Note: the PDK is modified. The flow below ran on IHP SG13G2 with a modified .lib file, in which the cells' delays, pin capacitances and power were randomly rescaled. The results are therefore not those of the original IHP SG13G2. The other PDK files (.lef, .gds, wire RC) are unchanged.

===== config.mk =====
export PLATFORM = ihp-sg13g2
export DESIGN_NAME = cpu_axi_lite_master
export DESIGN_NICKNAME = d
export VERILOG_FILES = /design/src/rtl/cpu_axi_pkg.sv /design/src/rtl/cpu_axi_lite_master.sv
export SDC_FILE = /design/constraint.sdc
export NUM_CORES = 1
export LEC_CHECK = 0
export BUFFER_PORTS_ARGS = -buffer_cell sg13g2_buf_2
export CAP_MARGIN = 15
export CORE_MARGIN = 24
export CORE_UTILIZATION = 25
export DETAILED_ROUTE_END_ITERATION = 16
export HOLD_SLACK_MARGIN = 0.05
export LIB_FILES = /design/modified/sg13g2_stdcell_typ_1p20V_25C.lib
export SYNTH_ARGS = -nofsm -noshare
export SYNTH_HDL_FRONTEND = slang
export SYNTH_SLANG_ARGS = --single-unit

===== constraint.sdc =====
create_clock -name clk -period 2.1 [get_ports clk]
set_input_delay 0.105 -clock clk [delete_from_list [all_inputs] [get_ports clk]]
set_output_delay 0.105 -clock clk [all_outputs]
set_load 0.03 [all_outputs]

===== src/rtl/cpu_axi_pkg.sv =====
// Shared types and constants for the CPU-side AXI-Lite master.
package cpu_axi_pkg;

    localparam int DEFAULT_ADDR_WIDTH = 32;
    localparam int DEFAULT_DATA_WIDTH = 32;

    localparam logic [1:0] RESP_OKAY   = 2'b00;
    localparam logic [1:0] RESP_EXOKAY = 2'b01;
    localparam logic [1:0] RESP_SLVERR = 2'b10;
    localparam logic [1:0] RESP_DECERR = 2'b11;

    typedef enum logic [2:0] {
        IDLE,
        WR_AW_W,
        WR_B,
        RD_AR,
        RD_R,
        RESP
    } state_t;

    // SLVERR and DECERR both have bit 1 set; compare whole codes so every bit is consumed.
    function automatic logic resp_is_error(input logic [1:0] resp);
        return (resp == RESP_SLVERR) || (resp == RESP_DECERR);
    endfunction

endpackage


===== src/rtl/cpu_axi_lite_master.sv =====
// Single-outstanding CPU load/store to AXI-Lite master with a one-cycle response pulse.
// Optional alignment rejection of unaligned requests: define CPU_AXI_ALIGN_CHECK_EN.
module cpu_axi_lite_master
    import cpu_axi_pkg::*;
#(
    parameter int ADDR_WIDTH = DEFAULT_ADDR_WIDTH,
    parameter int DATA_WIDTH = DEFAULT_DATA_WIDTH
) (
    input  logic                  clk,
    input  logic                  rstn,

    input  logic                  req_valid,
    output logic                  req_ready,
    input  logic                  req_we,
    input  logic [ADDR_WIDTH-1:0] req_addr,
    input  logic [DATA_WIDTH-1:0] req_wdata,
    output logic                  rsp_valid,
    output logic [DATA_WIDTH-1:0] rsp_rdata,
    output logic                  rsp_err,

    output logic [ADDR_WIDTH-1:0] M_AXI_AWADDR,
    output logic                  M_AXI_AWVALID,
    input  logic                  M_AXI_AWREADY,
    output logic [DATA_WIDTH-1:0] M_AXI_WDATA,
    output logic                  M_AXI_WVALID,
    input  logic                  M_AXI_WREADY,
    input  logic [1:0]            M_AXI_BRESP,
    input  logic                  M_AXI_BVALID,
    output logic                  M_AXI_BREADY,
    output logic [ADDR_WIDTH-1:0] M_AXI_ARADDR,
    output logic                  M_AXI_ARVALID,
    input  logic                  M_AXI_ARREADY,
    input  logic [DATA_WIDTH-1:0] M_AXI_RDATA,
    input  logic [1:0]            M_AXI_RRESP,
    input  logic                  M_AXI_RVALID,
    output logic                  M_AXI_RREADY
);

    state_t                state_q, state_d;
    logic [ADDR_WIDTH-1:0] awaddr_q, awaddr_d;
    logic [ADDR_WIDTH-1:0] araddr_q, araddr_d;
    logic [DATA_WIDTH-1:0] wdata_q, wdata_d;
    logic [DATA_WIDTH-1:0] rdata_q, rdata_d;
    logic                  awvalid_q, awvalid_d;
    logic                  wvalid_q, wvalid_d;
    logic                  arvalid_q, arvalid_d;
    logic                  err_q, err_d;
    logic                  misaligned;

`ifdef CPU_AXI_ALIGN_CHECK_EN
    assign misaligned = (req_addr[1:0] != 2'b00);
`else
    assign misaligned = 1'b0;
`endif

    always_ff @(posedge clk or negedge rstn) begin
        if (!rstn) begin
            state_q   <= IDLE;
            awaddr_q  <= '0;
            araddr_q  <= '0;
            wdata_q   <= '0;
            rdata_q   <= '0;
            awvalid_q <= 1'b0;
            wvalid_q  <= 1'b0;
            arvalid_q <= 1'b0;
            err_q     <= 1'b0;
        end else begin
            state_q   <= state_d;
            awaddr_q  <= awaddr_d;
            araddr_q  <= araddr_d;
            wdata_q   <= wdata_d;
            rdata_q   <= rdata_d;
            awvalid_q <= awvalid_d;
            wvalid_q  <= wvalid_d;
            arvalid_q <= arvalid_d;
            err_q     <= err_d;
        end
    end

    always_comb begin
        state_d   = state_q;
        awaddr_d  = awaddr_q;
        araddr_d  = araddr_q;
        wdata_d   = wdata_q;
        rdata_d   = rdata_q;
        awvalid_d = awvalid_q;
        wvalid_d  = wvalid_q;
        arvalid_d = arvalid_q;
        err_d     = err_q;

        case (state_q)
            IDLE: begin
                if (req_valid) begin
                    if (misaligned) begin
                        rdata_d = '0;
                        err_d   = 1'b1;
                        state_d = RESP;
                    end else if (req_we) begin
                        awaddr_d  = req_addr;
                        wdata_d   = req_wdata;
                        awvalid_d = 1'b1;
                        wvalid_d  = 1'b1;
                        state_d   = WR_AW_W;
                    end else begin
                        araddr_d  = req_addr;
                        arvalid_d = 1'b1;
                        state_d   = RD_AR;
                    end
                end
            end
            // AW and W complete independently; leave once neither is still pending.
            WR_AW_W: begin
                if (M_AXI_AWREADY) awvalid_d = 1'b0;
                if (M_AXI_WREADY)  wvalid_d  = 1'b0;
                if ((!awvalid_q || M_AXI_AWREADY) && (!wvalid_q || M_AXI_WREADY))
                    state_d = WR_B;
            end
            WR_B: begin
                if (M_AXI_BVALID) begin
                    err_d   = resp_is_error(M_AXI_BRESP);
                    rdata_d = '0;
                    state_d = RESP;
                end
            end
            RD_AR: begin
                if (M_AXI_ARREADY) begin
                    arvalid_d = 1'b0;
                    state_d   = RD_R;
                end
            end
            RD_R: begin
                if (M_AXI_RVALID) begin
                    rdata_d = M_AXI_RDATA;
                    err_d   = resp_is_error(M_AXI_RRESP);
                    state_d = RESP;
                end
            end
            RESP:    state_d = IDLE;
            default: state_d = IDLE;
        endcase
    end

    assign req_ready     = (state_q == IDLE);
    assign rsp_valid     = (state_q == RESP);
    assign rsp_rdata     = rdata_q;
    assign rsp_err       = err_q;
    assign M_AXI_AWADDR  = awaddr_q;
    assign M_AXI_AWVALID = awvalid_q;
    assign M_AXI_WDATA   = wdata_q;
    assign M_AXI_WVALID  = wvalid_q;
    assign M_AXI_BREADY  = (state_q == WR_B);
    assign M_AXI_ARADDR  = araddr_q;
    assign M_AXI_ARVALID = arvalid_q;
    assign M_AXI_RREADY  = (state_q == RD_R);

endmodule


===== ihp-sg13g2_excerpts/config.mk =====
# From ihp-sg13g2/config.mk (excerpt)
# The design's config.mk overrides what is set with ?=.
export DONT_USE_CELLS += \
sg13g2_lgcp_1 \
sg13g2_sighold \
sg13g2_slgcp_1 \
sg13g2_dfrbp_2
export IO_PLACER_V ?= Metal2
export IO_PLACER_H ?= Metal3
export CORE_MARGIN ?= 17.5
export PLACE_DENSITY ?= 0.65
export MIN_ROUTING_LAYER    ?= Metal2
export MAX_ROUTING_LAYER    ?= Metal5

===== ihp-sg13g2_excerpts/tech.lef =====
# From ihp-sg13g2/lef/sg13g2_tech.lef (excerpt)
LAYER Metal2
  TYPE ROUTING ;
  DIRECTION VERTICAL ;
  PITCH 0.48 ;
  WIDTH 0.20 ;
END Metal2
LAYER Metal3
  TYPE ROUTING ;
  DIRECTION HORIZONTAL ;
  PITCH 0.42 ;
  WIDTH 0.20 ;
END Metal3
LAYER Metal4
  TYPE ROUTING ;
  DIRECTION VERTICAL ;
  PITCH 0.48 ;
  WIDTH 0.20 ;
END Metal4
LAYER Metal5
  TYPE ROUTING ;
  DIRECTION HORIZONTAL ;
  PITCH 0.42 ;
  WIDTH 0.20 ;
END Metal5
# From ihp-sg13g2/lef/sg13g2_stdcell.lef (excerpt)
SITE CoreSite
  CLASS CORE ;
  SIZE 0.48 BY 3.78 ;
END CoreSite

===== ihp-sg13g2_excerpts/setRC.tcl =====
# From ihp-sg13g2/setRC.tcl (excerpt)
# Resistance in kohm and capacitance in pF, per um of wire. Final timing uses extracted values instead.
set_layer_rc -layer Metal2 -resistance 2.53519E-03 -capacitance 1.69121E-04
set_layer_rc -layer Metal3 -resistance 1.54329E-03 -capacitance 1.82832E-04
set_layer_rc -layer Metal4 -resistance 6.31424E-04 -capacitance 1.66454E-04
set_layer_rc -layer Metal5 -resistance 6.84051E-04 -capacitance 8.57431E-05
set_wire_rc -signal -resistance 2.07259E-03 -capacitance 1.73072E-04
set_wire_rc -clock -resistance 2.48603E-03 -capacitance 1.44812E-04

===== ihp-sg13g2_excerpts/modified/cells.lib =====
/* Modified .lib (not the original IHP SG13G2 values) */
/* An excerpt, not the whole library; the values are the modified ones that the flow read. Cells:
   for some kinds of gate, the type with the most instances after synthesis of run 1. Some cells of
   the worst setup path after synthesis of run 1 are included. Delay tables are given for some arcs
   of that path, cut to the rows and columns near its slews and loads. Where several tables fit an
   arc's edges, the slowest sets its delay; tables that set no delay on this path are left out.
   Further tables are examples, with their first few index points only. Everything else is left out.
   */
/* /design/modified/sg13g2_stdcell_typ_1p20V_25C.lib (modified) */
library (sg13g2_stdcell_typ_1p20V_25C) {
  delay_model : table_lookup;
  capacitive_load_unit (1,pf);
  leakage_power_unit : "1pW";
  time_unit : "1ns";
  voltage_unit : "1V";
  nom_voltage : 1.2;
  power_lut_template (POWER_7x7ds1) {
    variable_1 : input_transition_time;
    variable_2 : total_output_net_capacitance;
  }
  lu_table_template (TIMING_DELAY_7x7ds1) {
    variable_1 : input_net_transition;
    variable_2 : total_output_net_capacitance;
  }
  power_lut_template (passive_POWER_7x1ds1) {
    variable_1 : input_transition_time;
  }
  cell (sg13g2_a22oi_1) {
    area : 10.8486;
    cell_leakage_power : 268.009;
    pin (Y) {
      direction : "output";
      function : "!((A1*A2)+(B1*B2))";
      max_capacitance : 0.3;
      timing () {
        related_pin : "A1";
        timing_sense : negative_unate;
        timing_type : combinational;
        cell_rise (TIMING_DELAY_7x7ds1) {
          index_1 ("0.0186, 0.0966, 0.174");
          index_2 ("0.001, 0.0234");
          values ( \
            "0.0556976, 0.191116", \
            "0.0844888, 0.225422", \
            "0.10161, 0.253976" \
          );
        }
      }
    }
    pin (A1) {
      direction : "input";
      capacitance : 0.0026691;
    }
    pin (A2) {
      direction : "input";
      capacitance : 0.00266229;
    }
    pin (B1) {
      direction : "input";
      capacitance : 0.00261257;
    }
    pin (B2) {
      direction : "input";
      capacitance : 0.00259324;
    }
  }
  cell (sg13g2_and2_1) {
    area : 9.072;
    cell_leakage_power : 145.867;
    pin (X) {
      direction : "output";
      function : "(A*B)";
      max_capacitance : 0.3;
      timing () {
        related_pin : "A";
        timing_sense : positive_unate;
        timing_type : combinational;
        cell_rise (TIMING_DELAY_7x7ds1) {
          index_1 ("0.0186, 0.0966, 0.174");
          index_2 ("0.001, 0.0234, 0.039");
          values ( \
            "0.0563529, 0.11482, 0.151967", \
            "0.0837141, 0.143008, 0.180091", \
            "0.101669, 0.161666, 0.198941" \
          );
        }
      }
    }
    pin (A) {
      direction : "input";
      capacitance : 0.00239001;
    }
    pin (B) {
      direction : "input";
      capacitance : 0.00238395;
    }
  }
  cell (sg13g2_buf_16) {
    area : 45.36;
    pin (X) {
      direction : "output";
      function : "A";
      max_capacitance : 4.8;
      timing () {
        related_pin : "A";
        timing_sense : positive_unate;
        timing_type : combinational;
        cell_fall (TIMING_DELAY_7x7ds1) {
          index_1 ("0.0186, 0.0966");
          index_2 ("0.001, 0.3744");
          values ( \
            "0.0650166, 0.133447", \
            "0.103162, 0.172925" \
          );
        }
      }
    }
    pin (A) {
      direction : "input";
      capacitance : 0.0173909;
    }
  }
  cell (sg13g2_buf_4) {
    area : 14.5152;
    cell_leakage_power : 566.755;
    pin (X) {
      direction : "output";
      function : "A";
      max_capacitance : 1.2;
    }
    pin (A) {
      direction : "input";
      capacitance : 0.00377619;
    }
  }
  cell (sg13g2_buf_8) {
    area : 23.5872;
    pin (X) {
      direction : "output";
      function : "A";
      max_capacitance : 2.4;
      timing () {
        related_pin : "A";
        timing_sense : positive_unate;
        timing_type : combinational;
        cell_fall (TIMING_DELAY_7x7ds1) {
          index_1 ("0.0186, 0.0966, 0.174");
          index_2 ("0.001, 0.1872");
          values ( \
            "0.064932, 0.132442", \
            "0.103204, 0.17196", \
            "0.128685, 0.19967" \
          );
        }
      }
    }
    pin (A) {
      direction : "input";
      capacitance : 0.0087371;
    }
  }
  cell (sg13g2_dfrbpq_1) {
    area : 48.9888;
    cell_leakage_power : 857.667;
    pin (Q) {
      direction : "output";
      function : "IQ";
      max_capacitance : 0.3;
      timing () {
        related_pin : "CLK";
        timing_sense : non_unate;
        timing_type : rising_edge;
        cell_fall (TIMING_DELAY_7x7ds1) {
          index_1 ("0.0186, 0.0966, 0.174");
          index_2 ("0.001, 0.0234, 0.039");
          values ( \
            "0.111085, 0.150565, 0.175486", \
            "0.138164, 0.177734, 0.202754", \
            "0.156367, 0.195917, 0.22091" \
          );
        }
      }
    }
    pin (CLK) {
      direction : "input";
      capacitance : 0.00213265;
      internal_power () {
        rise_power (passive_POWER_7x1ds1) {
          index_1 ("0.0186, 0.0966, 0.174");
          values ( \
            "0.0107154, 0.0103407, 0.0103663" \
          );
        }
      }
    }
    pin (D) {
      direction : "input";
      capacitance : 0.00109311;
    }
    pin (RESET_B) {
      direction : "input";
      capacitance : 0.00391673;
    }
    ff (IQ,IQN) {
      clear : "RESET_B'";
      clocked_on : "CLK";
      next_state : "D";
    }
  }
  cell (sg13g2_inv_1) {
    area : 5.4432;
    cell_leakage_power : 68.6735;
    pin (Y) {
      direction : "output";
      function : "!(A)";
      max_capacitance : 0.3;
      timing () {
        related_pin : "A";
        timing_sense : negative_unate;
        timing_type : combinational;
        cell_rise (TIMING_DELAY_7x7ds1) {
          index_1 ("0.0186, 0.0966, 0.174");
          index_2 ("0.001, 0.0234");
          values ( \
            "0.0150122, 0.0619747", \
            "0.0290784, 0.0929867", \
            "0.0361053, 0.117552" \
          );
        }
      }
    }
    pin (A) {
      direction : "input";
      capacitance : 0.0028101;
    }
  }
  cell (sg13g2_mux2_1) {
    area : 18.144;
    cell_leakage_power : 374.435;
    pin (X) {
      direction : "output";
      function : "(!S*A0)+(S*A1)";
      max_capacitance : 0.3;
      timing () {
        related_pin : "S";
        timing_sense : negative_unate;
        timing_type : combinational;
        when : "(A0 * !A1)";
        cell_rise (TIMING_DELAY_7x7ds1) {
          index_1 ("0.0186, 0.0966");
          index_2 ("0.001, 0.0234, 0.039");
          values ( \
            "0.125963, 0.201436, 0.249051", \
            "0.162261, 0.237848, 0.285478" \
          );
        }
      }
      internal_power () {
        related_pin : "S";
        rise_power (POWER_7x7ds1) {
          index_1 ("0.0186, 0.0966, 0.174");
          index_2 ("0.001, 0.0234, 0.039");
          values ( \
            "0.012889, 0.0134295, 0.0134685", \
            "0.0127593, 0.0132724, 0.0133553", \
            "0.012715, 0.0131275, 0.013215" \
          );
        }
      }
    }
    pin (A0) {
      direction : "input";
      capacitance : 0.00230786;
    }
    pin (A1) {
      direction : "input";
      capacitance : 0.00239423;
    }
    pin (S) {
      direction : "input";
      capacitance : 0.00419176;
    }
  }
  cell (sg13g2_nand2_1) {
    area : 7.2576;
    cell_leakage_power : 142.18;
    pin (Y) {
      direction : "output";
      function : "!(A*B)";
      max_capacitance : 0.3;
      internal_power () {
        related_pin : "B";
        rise_power (POWER_7x7ds1) {
          index_1 ("0.0186, 0.0966");
          index_2 ("0.001, 0.0234, 0.039");
          values ( \
            "0.00333758, 0.00359002, 0.00354779", \
            "0.00307656, 0.0033571, 0.003366" \
          );
        }
      }
    }
    pin (A) {
      direction : "input";
      capacitance : 0.00202015;
    }
    pin (B) {
      direction : "input";
      capacitance : 0.00208468;
    }
  }
  cell (sg13g2_nand3_1) {
    area : 9.072;
    pin (Y) {
      direction : "output";
      function : "!(A*B*C)";
      max_capacitance : 0.3;
      timing () {
        related_pin : "C";
        timing_sense : negative_unate;
        timing_type : combinational;
        cell_fall (TIMING_DELAY_7x7ds1) {
          index_1 ("0.174, 0.3294");
          index_2 ("0.001, 0.0234");
          values ( \
            "0.0629301, 0.157615", \
            "0.0776469, 0.18612" \
          );
        }
      }
    }
    pin (A) {
      direction : "input";
      capacitance : 0.00201584;
    }
    pin (B) {
      direction : "input";
      capacitance : 0.00210664;
    }
    pin (C) {
      direction : "input";
      capacitance : 0.00208542;
    }
  }
  cell (sg13g2_nor2b_1) {
    area : 9.072;
    cell_leakage_power : 200.597;
    pin (Y) {
      direction : "output";
      function : "!(A+!B_N)";
      max_capacitance : 0.3;
    }
    pin (A) {
      direction : "input";
      capacitance : 0.00257266;
    }
    pin (B_N) {
      direction : "input";
      capacitance : 0.00199402;
    }
  }
  cell (sg13g2_nor3_2) {
    area : 16.3296;
    pin (Y) {
      direction : "output";
      function : "!(A+B+C)";
      max_capacitance : 0.6;
      timing () {
        related_pin : "C";
        timing_sense : negative_unate;
        timing_type : combinational;
        cell_rise (TIMING_DELAY_7x7ds1) {
          index_1 ("0.0186, 0.0966");
          index_2 ("0.001, 0.0468, 0.078");
          values ( \
            "0.0384273, 0.210427, 0.32433", \
            "0.0577077, 0.234756, 0.349255" \
          );
        }
      }
    }
    pin (A) {
      direction : "input";
      capacitance : 0.00506853;
    }
    pin (B) {
      direction : "input";
      capacitance : 0.00506158;
    }
    pin (C) {
      direction : "input";
      capacitance : 0.00490323;
    }
  }
  cell (sg13g2_o21ai_1) {
    area : 9.072;
    cell_leakage_power : 139.304;
    pin (Y) {
      direction : "output";
      function : "!((A1+A2)*B1)";
      max_capacitance : 0.3;
      timing () {
        related_pin : "A1";
        timing_sense : negative_unate;
        timing_type : combinational;
        cell_rise (TIMING_DELAY_7x7ds1) {
          index_1 ("0.0186, 0.0966, 0.174");
          index_2 ("0.001, 0.0234, 0.039");
          values ( \
            "0.070852, 0.237045, 0.350843", \
            "0.101069, 0.271394, 0.385492", \
            "0.120717, 0.300791, 0.415307" \
          );
        }
      }
    }
    pin (A1) {
      direction : "input";
      capacitance : 0.00316926;
    }
    pin (A2) {
      direction : "input";
      capacitance : 0.00314016;
    }
    pin (B1) {
      direction : "input";
      capacitance : 0.00301705;
    }
  }
}

# results with the modified .lib
# Use of the excerpt's cells after synthesis of run 1
# synth_cell_usage
cell	count	total_area_um2
dfrbpq_1	135	6613.5
mux2_1	100	1814.4
nand2_1	69	500.8
o21ai_1	40	362.9
buf_4	8	116.1
inv_1	7	38.1
buf_16	6	272.2
a22oi_1	4	43.4
nor2b_1	3	27.2
buf_8	2	47.2
and2_1	2	18.1
nor3_2	1	16.3
nand3_1	1	9.1
other types (10)	24	232.2
all cells	402	10111.5

# Cell delays on the worst setup path before layout of run 1
# No wires, ideal clock.
# synth_path_start
kind	reg-to-reg
launch_clk_at_ns	0.0000
# synth_path_arcs
cell	arc	edge_in_out	input_slew_ns	output_load_pF	arc_delay_ns	t_out_ns
dfrbpq_1	CLK -> Q	rise -> fall	0.0000	0.0086	0.1180	0.1180
buf_8	A -> X	fall -> fall	0.0261	0.0268	0.0780	0.1960
nor3_2	C -> Y	fall -> rise	0.0266	0.0366	0.1743	0.3703
nand3_1	C -> Y	rise -> fall	0.2163	0.0086	0.1003	0.4706
buf_8	A -> X	fall -> fall	0.0689	0.1192	0.1330	0.6035
buf_16	A -> X	fall -> fall	0.0622	0.0415	0.0938	0.6974
mux2_1	S -> X	fall -> rise	0.0259	0.0011	0.1296	0.8270
# synth_path_end
arrival_time_ns	0.8270
required_time_ns	2.0142
path_slack_ns	1.1872

# results with the modified .lib
==> results by group, run 1 <==
Timing
  – Post-route minimum period: 1.337 ns
  – Slew Limit Fails: 0
  – Tcrit/Tclk final: 0.6366
  – Pins over their fanout limit: 1
  – Slew @ Worst Pin: 0.3065 ns
  – Endpoints failing hold: 0
  – RSZ-0062 raised after global routing: false
  – Worst Skew: 0.006931 ns
  – TNS Setup: 0 ns
  – Slew Limit Headroom: 0.8778
  – # setup viols final: 0
  – Max Clk Rate: 748.0 MHz
  – Final worst slack: 0.7631 ns

Route
  – DRC violations left: 0
  – ANT nets after route: 0
  – Pre-Repair DR Iteration Count: 4
  – Wire per inst: 33.49 um
  – Total number of vias: 4543
  – Vias per cell: 5.421
  – Detailed Route WL: 28060 um
  – DR iter-0 viols: 228

Global route
  – Initial antenna violation count: 0
  – Via count of the first global-routing pass: 5046
  – Global-route wire length before repair: 40780 um
  – GRT Overall Usage: 0.05987
  – Largest net degree at the start of global routing: 17
  – Total grt overflow: 0

Logic synthesis
  – Synth top area share: 0.6541
  – Synth area leaders: dfrbpq_1, mux2_1, nand2_1
  – Synth unique cells: 23
  – Synth Cell Area: 0.01011 mm2
  – Cells after synthesis: 402
  – Yosys warning count: 1
  – Avg Cell Area, Syn: 25.15 um2
  – Register area share after synthesis: 0.6541
  – Mapped Nets: 511
  – Number of synthesized register bits: 135
  – Area leader, netlist: dfrbpq_1

Place
  – Detailed placer's ending HPWL: 20650 um
  – I/O Buffers: 242
  – Pre-CTS setup slack: 0.7151 ns
  – Routability cong.: 0.5849

Critical path
  – Crit. End Element: flop
  – Reg-to-reg setup timing slack: 0.76 ns
  – Critical Path Start Type: flop
  – Crit Path Max Fanout: 8
  – WP data arrival: 1.63 ns
  – CP required: 2.39 ns
  – Worst Setup Path Type: reg2reg

Clocking
  – Post-CTS Hold Fix Bufs: 105
  – Clock-pin slew of the registers on the worst-case setup and hold paths: 0.03 ns
  – Worst skew pair latency: 0.38 ns
  – Clk sinks: 135
  – TritonCTS Buffers: 49
  – CTS root buffer: buf_8
  – Cts repair resizes: 0
  – Htree depth: 5
  – # Post-CTS Setup Buffers: 0
  – CTS Buffer Depth: 3
  – TritonCTS clock tree: done

Final layout
  – Area occupied by registers: 0.006613 mm2
  – Diode count: 0
  – # nets final: 942
  – Multi-input gate area: 0.002972 mm2
  – FILL cells: 2327
  – Share of cells above drive strength 1: 0.3532
  – Synth-to-Final Area Change: 53.27%

Pwr
  – Pwr Total: 12550 uW
  – LEAKAGE: 2.849 uW
  – Maximum VDD drop: 11.80 mV
  – Pwr/cell area: 809.9 mW/mm2

Hold path
  – Hold Crit Class: in2reg

Floorplan
  – Well Taps: 0
  – Starting Density: 0.2564
  – Die Width: 249.1 um
  – Ports: 245
  – Die height: 249.1 um
  – Total die area: 0.06206 mm2
  – Core footprint: 0.03944 mm2
  – Rows: 52

Run status
  – Failing checks: max-fanout violations
  – Outcome: finished with violations

Job
  – Maxcap violations: 0
## sequential cells by signal (all words and copies together) (netlist names)
name	cells
M_AXI_ARADDR	32
state_q	3
M_AXI_WDATA	32
rsp_err	1
M_AXI_ARVALID	1
rsp_rdata	32
M_AXI_AWADDR	32
M_AXI_AWVALID	1
M_AXI_WVALID	1
## placed cells by master (no fill, tap or decap)
master,n
buf_1,61
and2_1,2
buf_8,33
o21ai_1,40
nor3_2,1
nand2_2,1
a21o_1,2
a22oi_1,4
nand3_1,1
buf_2,244
dfrbpq_1,135
nand2b_1,4
nand3b_1,4
inv_1,7
dlygate4sd3_1,105
nor2b_1,3
a21oi_1,1
and3_1,1
buf_16,16
mux2_1,100
nor2b_2,1
nor2_1,3
nand2_1,69
## metal layers
metal   share of wire  wire, um  GRT usage
Metal5              0         0          0
Metal4          0.023       638   0.001679
Metal3           0.45     12600    0.09632
Metal2           0.53     14820     0.1468
## stage by stage
stage | util | instance area (um2) | hold WS [ns] | cells
after global placement | 0.3101 | 12230 | 0.1946 | 677
final | 0.3930 | 15500 | 0.08898 | 838
after detailed placement | 0.3101 | 12230 | 0.1989 | 677
after global routing | 0.3930 | 15500 | 0.07525 | 838
after floorplan | - | 10110 | 0.1748 | 402
after CTS | 0.3930 | 15500 | 0.06377 | 838
## critical path: stages (launching register included)
cell           delay, ns
dfrbpq_1            0.15
buf_1               0.16
nor2b_2             0.16
nand2_2             0.11
mux2_1              0.16
dlygate4sd3_1       0.39
mux2_1              0.12
## cell families (layout without fill, tap and decap cells)
group / Yosys count / after routing / share of synthesized area
buf+inv: 30 / 466 / 0.05204
mux: 100 / 100 / 0.1794
simple gates: 90 / 90 / 0.07088
compound gates: 47 / 47 / 0.04359
flops: 135 / 135 / 0.6541
## layout make-up
| type | instances | area share |
|---|---|---|
| sequential | 135 | 0.4267 |
| timing repair buffer | 403 | 0.2787 |
| multi-input combinational | 237 | 0.1918 |
| clock buffer | 56 | 0.1003 |
| inverter | 7 | 0.002458 |
## cells in the mapped netlist
master,count
buf_8,2
buf_16,6
o21ai_1,40
buf_1,6
nand2_2,1
nand3_1,1
buf_2,1
nand2b_1,4
and2_1,2
nor3_2,1
nor2b_2,1
nand3b_1,4
a22oi_1,4
a21oi_1,1
inv_1,7
dfrbpq_1,135
mux2_1,100
a21o_1,2
nor2_1,3
nor2b_1,3
nand2_1,69
buf_4,8
and3_1,1
## path summary, 6_finish.rpt
kind	start	endpoint	cells past startpoint
worst min register to register	rsp_rdata[16]	rsp_rdata[16]	2
worst min-delay path	M_AXI_RVALID	state_q[0]	4
min in group asynchronous	rstn	M_AXI_AWADDR[18]	2
worst max-delay path	state_q[1]	rsp_err	6
max in group asynchronous	rstn	rsp_rdata[5]	4
worst max register to register	state_q[1]	rsp_err	6
## report_power, final
part           internal [uW]  switching [uW]
registers               5030             389
clock network           2220             908
logic                   1860            2150
No activity file was read; power rests on OpenSTA's default activity.
==> run 2, diff against run 1 <==
Clock period 2.1 ns to 1.35 ns, I/O delays scaled along.
# results with the modified .lib
==> results by group, run 2 (synthesis results as in run 1) <==
Critical path
  – Crit Path Max Fanout: 7
  – Crit. End Element: flop
  – Worst Setup Path Type: reg2reg
  – Crit path cell chain: buf_2 > nor2b_2 > nand2_2 > mux2_1 > dlygate4sd3_1 > mux2_1
  – CP required: 1.64 ns
  – Most frequent CP cell: mux2_1
  – Critical Path Start Type: flop
  – WP buf/inv: 2
  – Cell family with most CP delay: buffers and inverters
  – Critical path's largest stage delay: 0.39 ns
  – WP data arrival: 1.54 ns
  – Slowest CP cell: dlygate4sd3_1

Global route
  – Largest net degree at the start of global routing: 17
  – Initial antenna violation count: 0
  – Global-route wire length before repair: 40030 um
  – Total grt overflow: 0
  – GRT Overall Usage: 0.05905
  – Via count of the first global-routing pass: 5016

Clocking
  – Clk sinks: 135
  – Clock-pin slew of the registers on the worst-case setup and hold paths: 0.03 ns
  – TritonCTS clock tree: done
  – Htree depth: 5
  – Worst skew pair latency: 0.38 ns
  – CTS root buffer: buf_8
  – # Post-CTS Setup Buffers: 0
  – TritonCTS Buffers: 49
  – CTS Buffer Depth: 3

Pwr
  – LEAKAGE: 2.851 uW
  – Pwr Total: 19600 uW
  – Pwr/cell area: 1253 mW/mm2
  – Maximum VDD drop: 11.93 mV

Route
  – DR iter-0 viols: 187
  – DRC violations left: 0
  – Wire per inst: 32.82 um
  – Vias per cell: 5.389
  – Detailed Route WL: 27730 um
  – ANT nets after route: 0
  – Pre-Repair DR Iteration Count: 4
  – Total number of vias: 4554

Final layout
  – # nets final: 949
  – Diode count: 0
  – Commonest non-fill, non-tap cell in the layout: buf_2
  – Final core occ: 0.3965
  – Synth-to-Final Area Change: 54.66%
  – Share of cells above drive strength 1: 0.3704
  – Most frequent cells in the layout: buf_2, dfrbpq_1, dlygate4sd3_1, mux2_1, nand2_1
  – FILL cells: 2299
  – Finished Cell Area: 0.01564 mm2

Place
  – Cell Area, Placed: 0.01232 mm2
  – Detailed placer's ending HPWL: 20390 um
  – I/O Buffers: 242
  – Routability cong.: 0.5831

Timing
  – Slew Limit Headroom: 0.8584
  – Post-route minimum period: 1.251 ns
  – Pins over their fanout limit: 1
  – Tcrit/Tclk final: 0.9265
  – Worst Skew: 0.008552 ns
  – Endpoints failing hold: 0
  – RSZ-0062 raised after global routing: false
  – Hold slack final: 0.1296 ns
  – Slew @ Worst Pin: 0.3551 ns
  – TNS Setup: 0 ns
  – # setup viols final: 0
  – Slew Limit Fails: 0
  – Max Clk Rate: 799.5 MHz

Floorplan
  – Rows: 52
  – Ports: 245
  – Well Taps: 0
  – Core footprint: 0.03944 mm2
  – Starting Density: 0.2564
  – Die height: 249.1 um
  – Die Width: 249.1 um
  – Total die area: 0.06206 mm2

Job
  – Maxcap violations: 0

Run status
  – Outcome: finished with violations
  – Failing checks: max-fanout violations

Hold path
  – Hold Crit Class: in2async
==> run 2: power by group <==
| part | internal, uW | switching, uW |
|---|---|---|
| logic | 2950 | 3320 |
| clock network | 3460 | 1420 |
| registers | 7820 | 627 |
| total | 14200 | 5360 |
==> run 2: stage by stage <==
step | cells | worst slack (ns)
2_1_floorplan | 402 | 0.4372
6_report | 845 | 0.09928
4_1_cts | 845 | 0.04711
5_1_grt | 845 | 0.02917
3_5_place_dp | 681 | 0.1356
3_3_place_gp | 680 | 0.1794
==> run 2: per-layer routing <==
layer,track usage,vias up,routed length (um)
Metal1,-,2369,-
Metal2,0.1425,2127,14480
Metal3,0.09753,58,12760
Metal4,0.0006996,0,484
Metal5,0,-,0
==> run 2: area by class of cell <==
cell class	count	area [um2]	area share
sequential	135	6613	0.4229
timing repair buffer	410	4460	0.2852
inverter	7	38.10	0.002436
multi-input combinational	237	2972	0.1900
clock buffer	56	1555	0.09943
==> run 2: worst paths after layout <==
kind / start / end / slack [ns] / cells past startpoint
min in group clk: rsp_rdata[9] / rsp_rdata[9] / 0.20 / 2
setup reg to reg: state_q[1] / rsp_err / 0.1 / 6
hold / removal: rstn / M_AXI_ARADDR[21] / 0.13 / 2
max in group asynchronous: rstn / M_AXI_WDATA[13] / 0.92 / 3
hold reg to reg: rsp_rdata[9] / rsp_rdata[9] / 0.20 / 2
setup / recovery: state_q[1] / rsp_err / 0.1 / 6
==> run 2: timing repair <==
action                                 CTS  global route
gates resized for setup                  0             2
endpoints found under the hold margin  135             0
hold buffers                           108             0
setup endpoints to repair                0             1
==> run 3, diff against run 2 <==
Settings changed: CORE_MARGIN 24 to 18.
# results with the modified .lib
==> results by group, run 3 (synthesis results as in run 1) <==
Run status
  – Outcome: finished with violations
  – Failing checks: max-fanout violations

Final layout
  – Multi-input gate area: 0.002972 mm2
  – Area occupied by registers: 0.006615 mm2
  – Most frequent cells in the layout: buf_2, dfrbpq_1, dlygate4sd3_1, mux2_1, nand2_1
  – Diode count: 0
  – FILL cells: 2303
  – # nets final: 954
  – Commonest non-fill, non-tap cell in the layout: buf_2
  – Synth-to-Final Area Change: 54.91%
  – Non-filler instance count after layout: 850
  – Share of cells above drive strength 1: 0.3612

Critical path
  – Worst Setup Path Type: reg2reg
  – R2r endpoint: rsp_err
  – Worst r2r path cells: 6
  – Slowest CP cell: dlygate4sd3_1
  – Reg-to-reg setup timing slack: 0.14 ns
  – WP data arrival: 1.50 ns
  – Crit. End Element: flop
  – Crit path cell chain: buf_2 > inv_2 > nand2_2 > mux2_1 > dlygate4sd3_1 > mux2_1
  – Cell family with most CP delay: buffers and inverters
  – Most frequent CP cell: mux2_1
  – CP required: 1.64 ns
  – WP buf/inv: 3
  – Critical Path Start Type: flop
  – Critical path's largest stage delay: 0.40 ns
  – Crit Path Max Fanout: 7
  – Worst reg2reg path startpoint: state_q[0]

Route
  – Wire per inst: 30.90 um
  – Detailed Route WL: 26270 um
  – DRC violations left: 0
  – DR iter-0 viols: 177
  – Pre-Repair DR Iteration Count: 4
  – Vias per cell: 5.298
  – ANT nets after route: 0
  – Total number of vias: 4503

Floorplan
  – Rows: 52
  – Die height: 237.1 um
  – Core footprint: 0.03944 mm2
  – Ports: 245
  – Total die area: 0.05622 mm2
  – Starting Density: 0.2564
  – Die Width: 237.1 um
  – Well Taps: 0

Global route
  – Global-route wire length before repair: 38200 um
  – Initial antenna violation count: 0
  – GRT Overall Usage: 0.06102
  – Total grt overflow: 0
  – Largest net degree at the start of global routing: 17
  – Via count of the first global-routing pass: 4891

Timing
  – Post-route minimum period: 1.211 ns
  – Slew @ Worst Pin: 0.2570 ns
  – Tcrit/Tclk final: 0.8974
  – Slew Limit Headroom: 0.8975
  – Max Clk Rate: 825.5 MHz
  – Pins over their fanout limit: 1
  – Worst Skew: 0.02312 ns
  – # setup viols final: 0
  – Slew Limit Fails: 0
  – Endpoints failing hold: 0

Clocking
  – Clk sinks: 135
  – Worst skew pair latency: 0.39 ns
  – Clock-pin slew of the registers on the worst-case setup and hold paths: 0.03 ns
  – CTS Buffer Depth: 3
  – Htree depth: 5
  – TritonCTS Buffers: 49
  – CTS root buffer: buf_8
  – TritonCTS clock tree: done

Pwr
  – LEAKAGE: 2.845 uW
  – Pwr Total: 19530 uW
  – Pwr/cell area: 1247 mW/mm2
  – Maximum VDD drop: 14.51 mV

Hold path
  – Hold EP: rsp_rdata[23]
  – HP Start: rsp_rdata[23]
  – Hold depth: 2
  – Hold Crit Class: reg2reg

Job
  – Maxcap violations: 0

Place
  – Routability cong.: 0.5680
  – I/O Buffers: 242
  – Detailed placer's ending HPWL: 19090 um
  – Dpl cells: 685
-- run 3: cell types whose count changed in the layout (fill, tap and decap cells not counted), sizes merged --
cell,previous run,this run
buf,358,363
-- run 3: cell type report --
class,instances,area share
sequential,135,0.4223
clock buffer,56,0.09927
timing repair buffer,415,0.2861
inverter,7,0.002548
multi-input combinational,237,0.1897
-- run 3: worst register-to-register path, delay by kind of cell (launching register included) --
family                 cells  stage delay (ns)
and+or+nand+nor            1             0.06
DFF                        1             0.16
buffers and inverters      3             0.57
muxes                      2             0.31
-- run 3: worst max path at each step --
| stage | start | endpoint | slack [ns] | depth (start not counted) |
|---|---|---|---|---|
| final | state_q[0] | rsp_err | 0.14 | 6 |
| after floorplan | state_q[0] | M_AXI_AWADDR[10] | 0.44 | 6 |
| after global routing | state_q[0] | rsp_err | -0.0001 | 6 |
| after global placement | state_q[1] | M_AXI_WDATA[25] | 0.19 | 5 |
| after CTS | state_q[1] | M_AXI_BREADY | 0.05 | 6 |
| after detailed placement | state_q[1] | M_AXI_WDATA[25] | 0.18 | 5 |
-- run 3: per-stage QoR --
step	worst slack [ns]	utilization	hold slack, ns	area [um2]	TNS, ns
after CTS	0.04775	0.3963	0.1934	15630	0
final	0.1386	0.3972	0.2023	15660	0
after detailed placement	0.1792	0.3121	0.1987	12310	0
after global placement	0.1942	0.3121	0.1957	12310	0
after floorplan	0.4372	-	0.1373	10110	0
after global routing	-0.0001016	0.3972	0.1292	15660	-0.0001016
-- run 3: what timing repair did --
action	4_1_cts	5_1_grt
setup buffers	0	1
endpoints found under the hold margin	137	0
setup endpoints to repair	0	2
gates resized for setup	0	7
hold buffers	108	0
-- run 3: power breakdown --
part,switching [uW],internal (uW)
Combinational,3280,2950
Clock,1390,3460
Sequential,624,7820
-- run 3: layer usage --
layer / routed length, um / track usage
Metal5: 0 / 0
Metal4: 334 / 0.001238
Metal3: 11280 / 0.09587
Metal2: 14650 / 0.1528
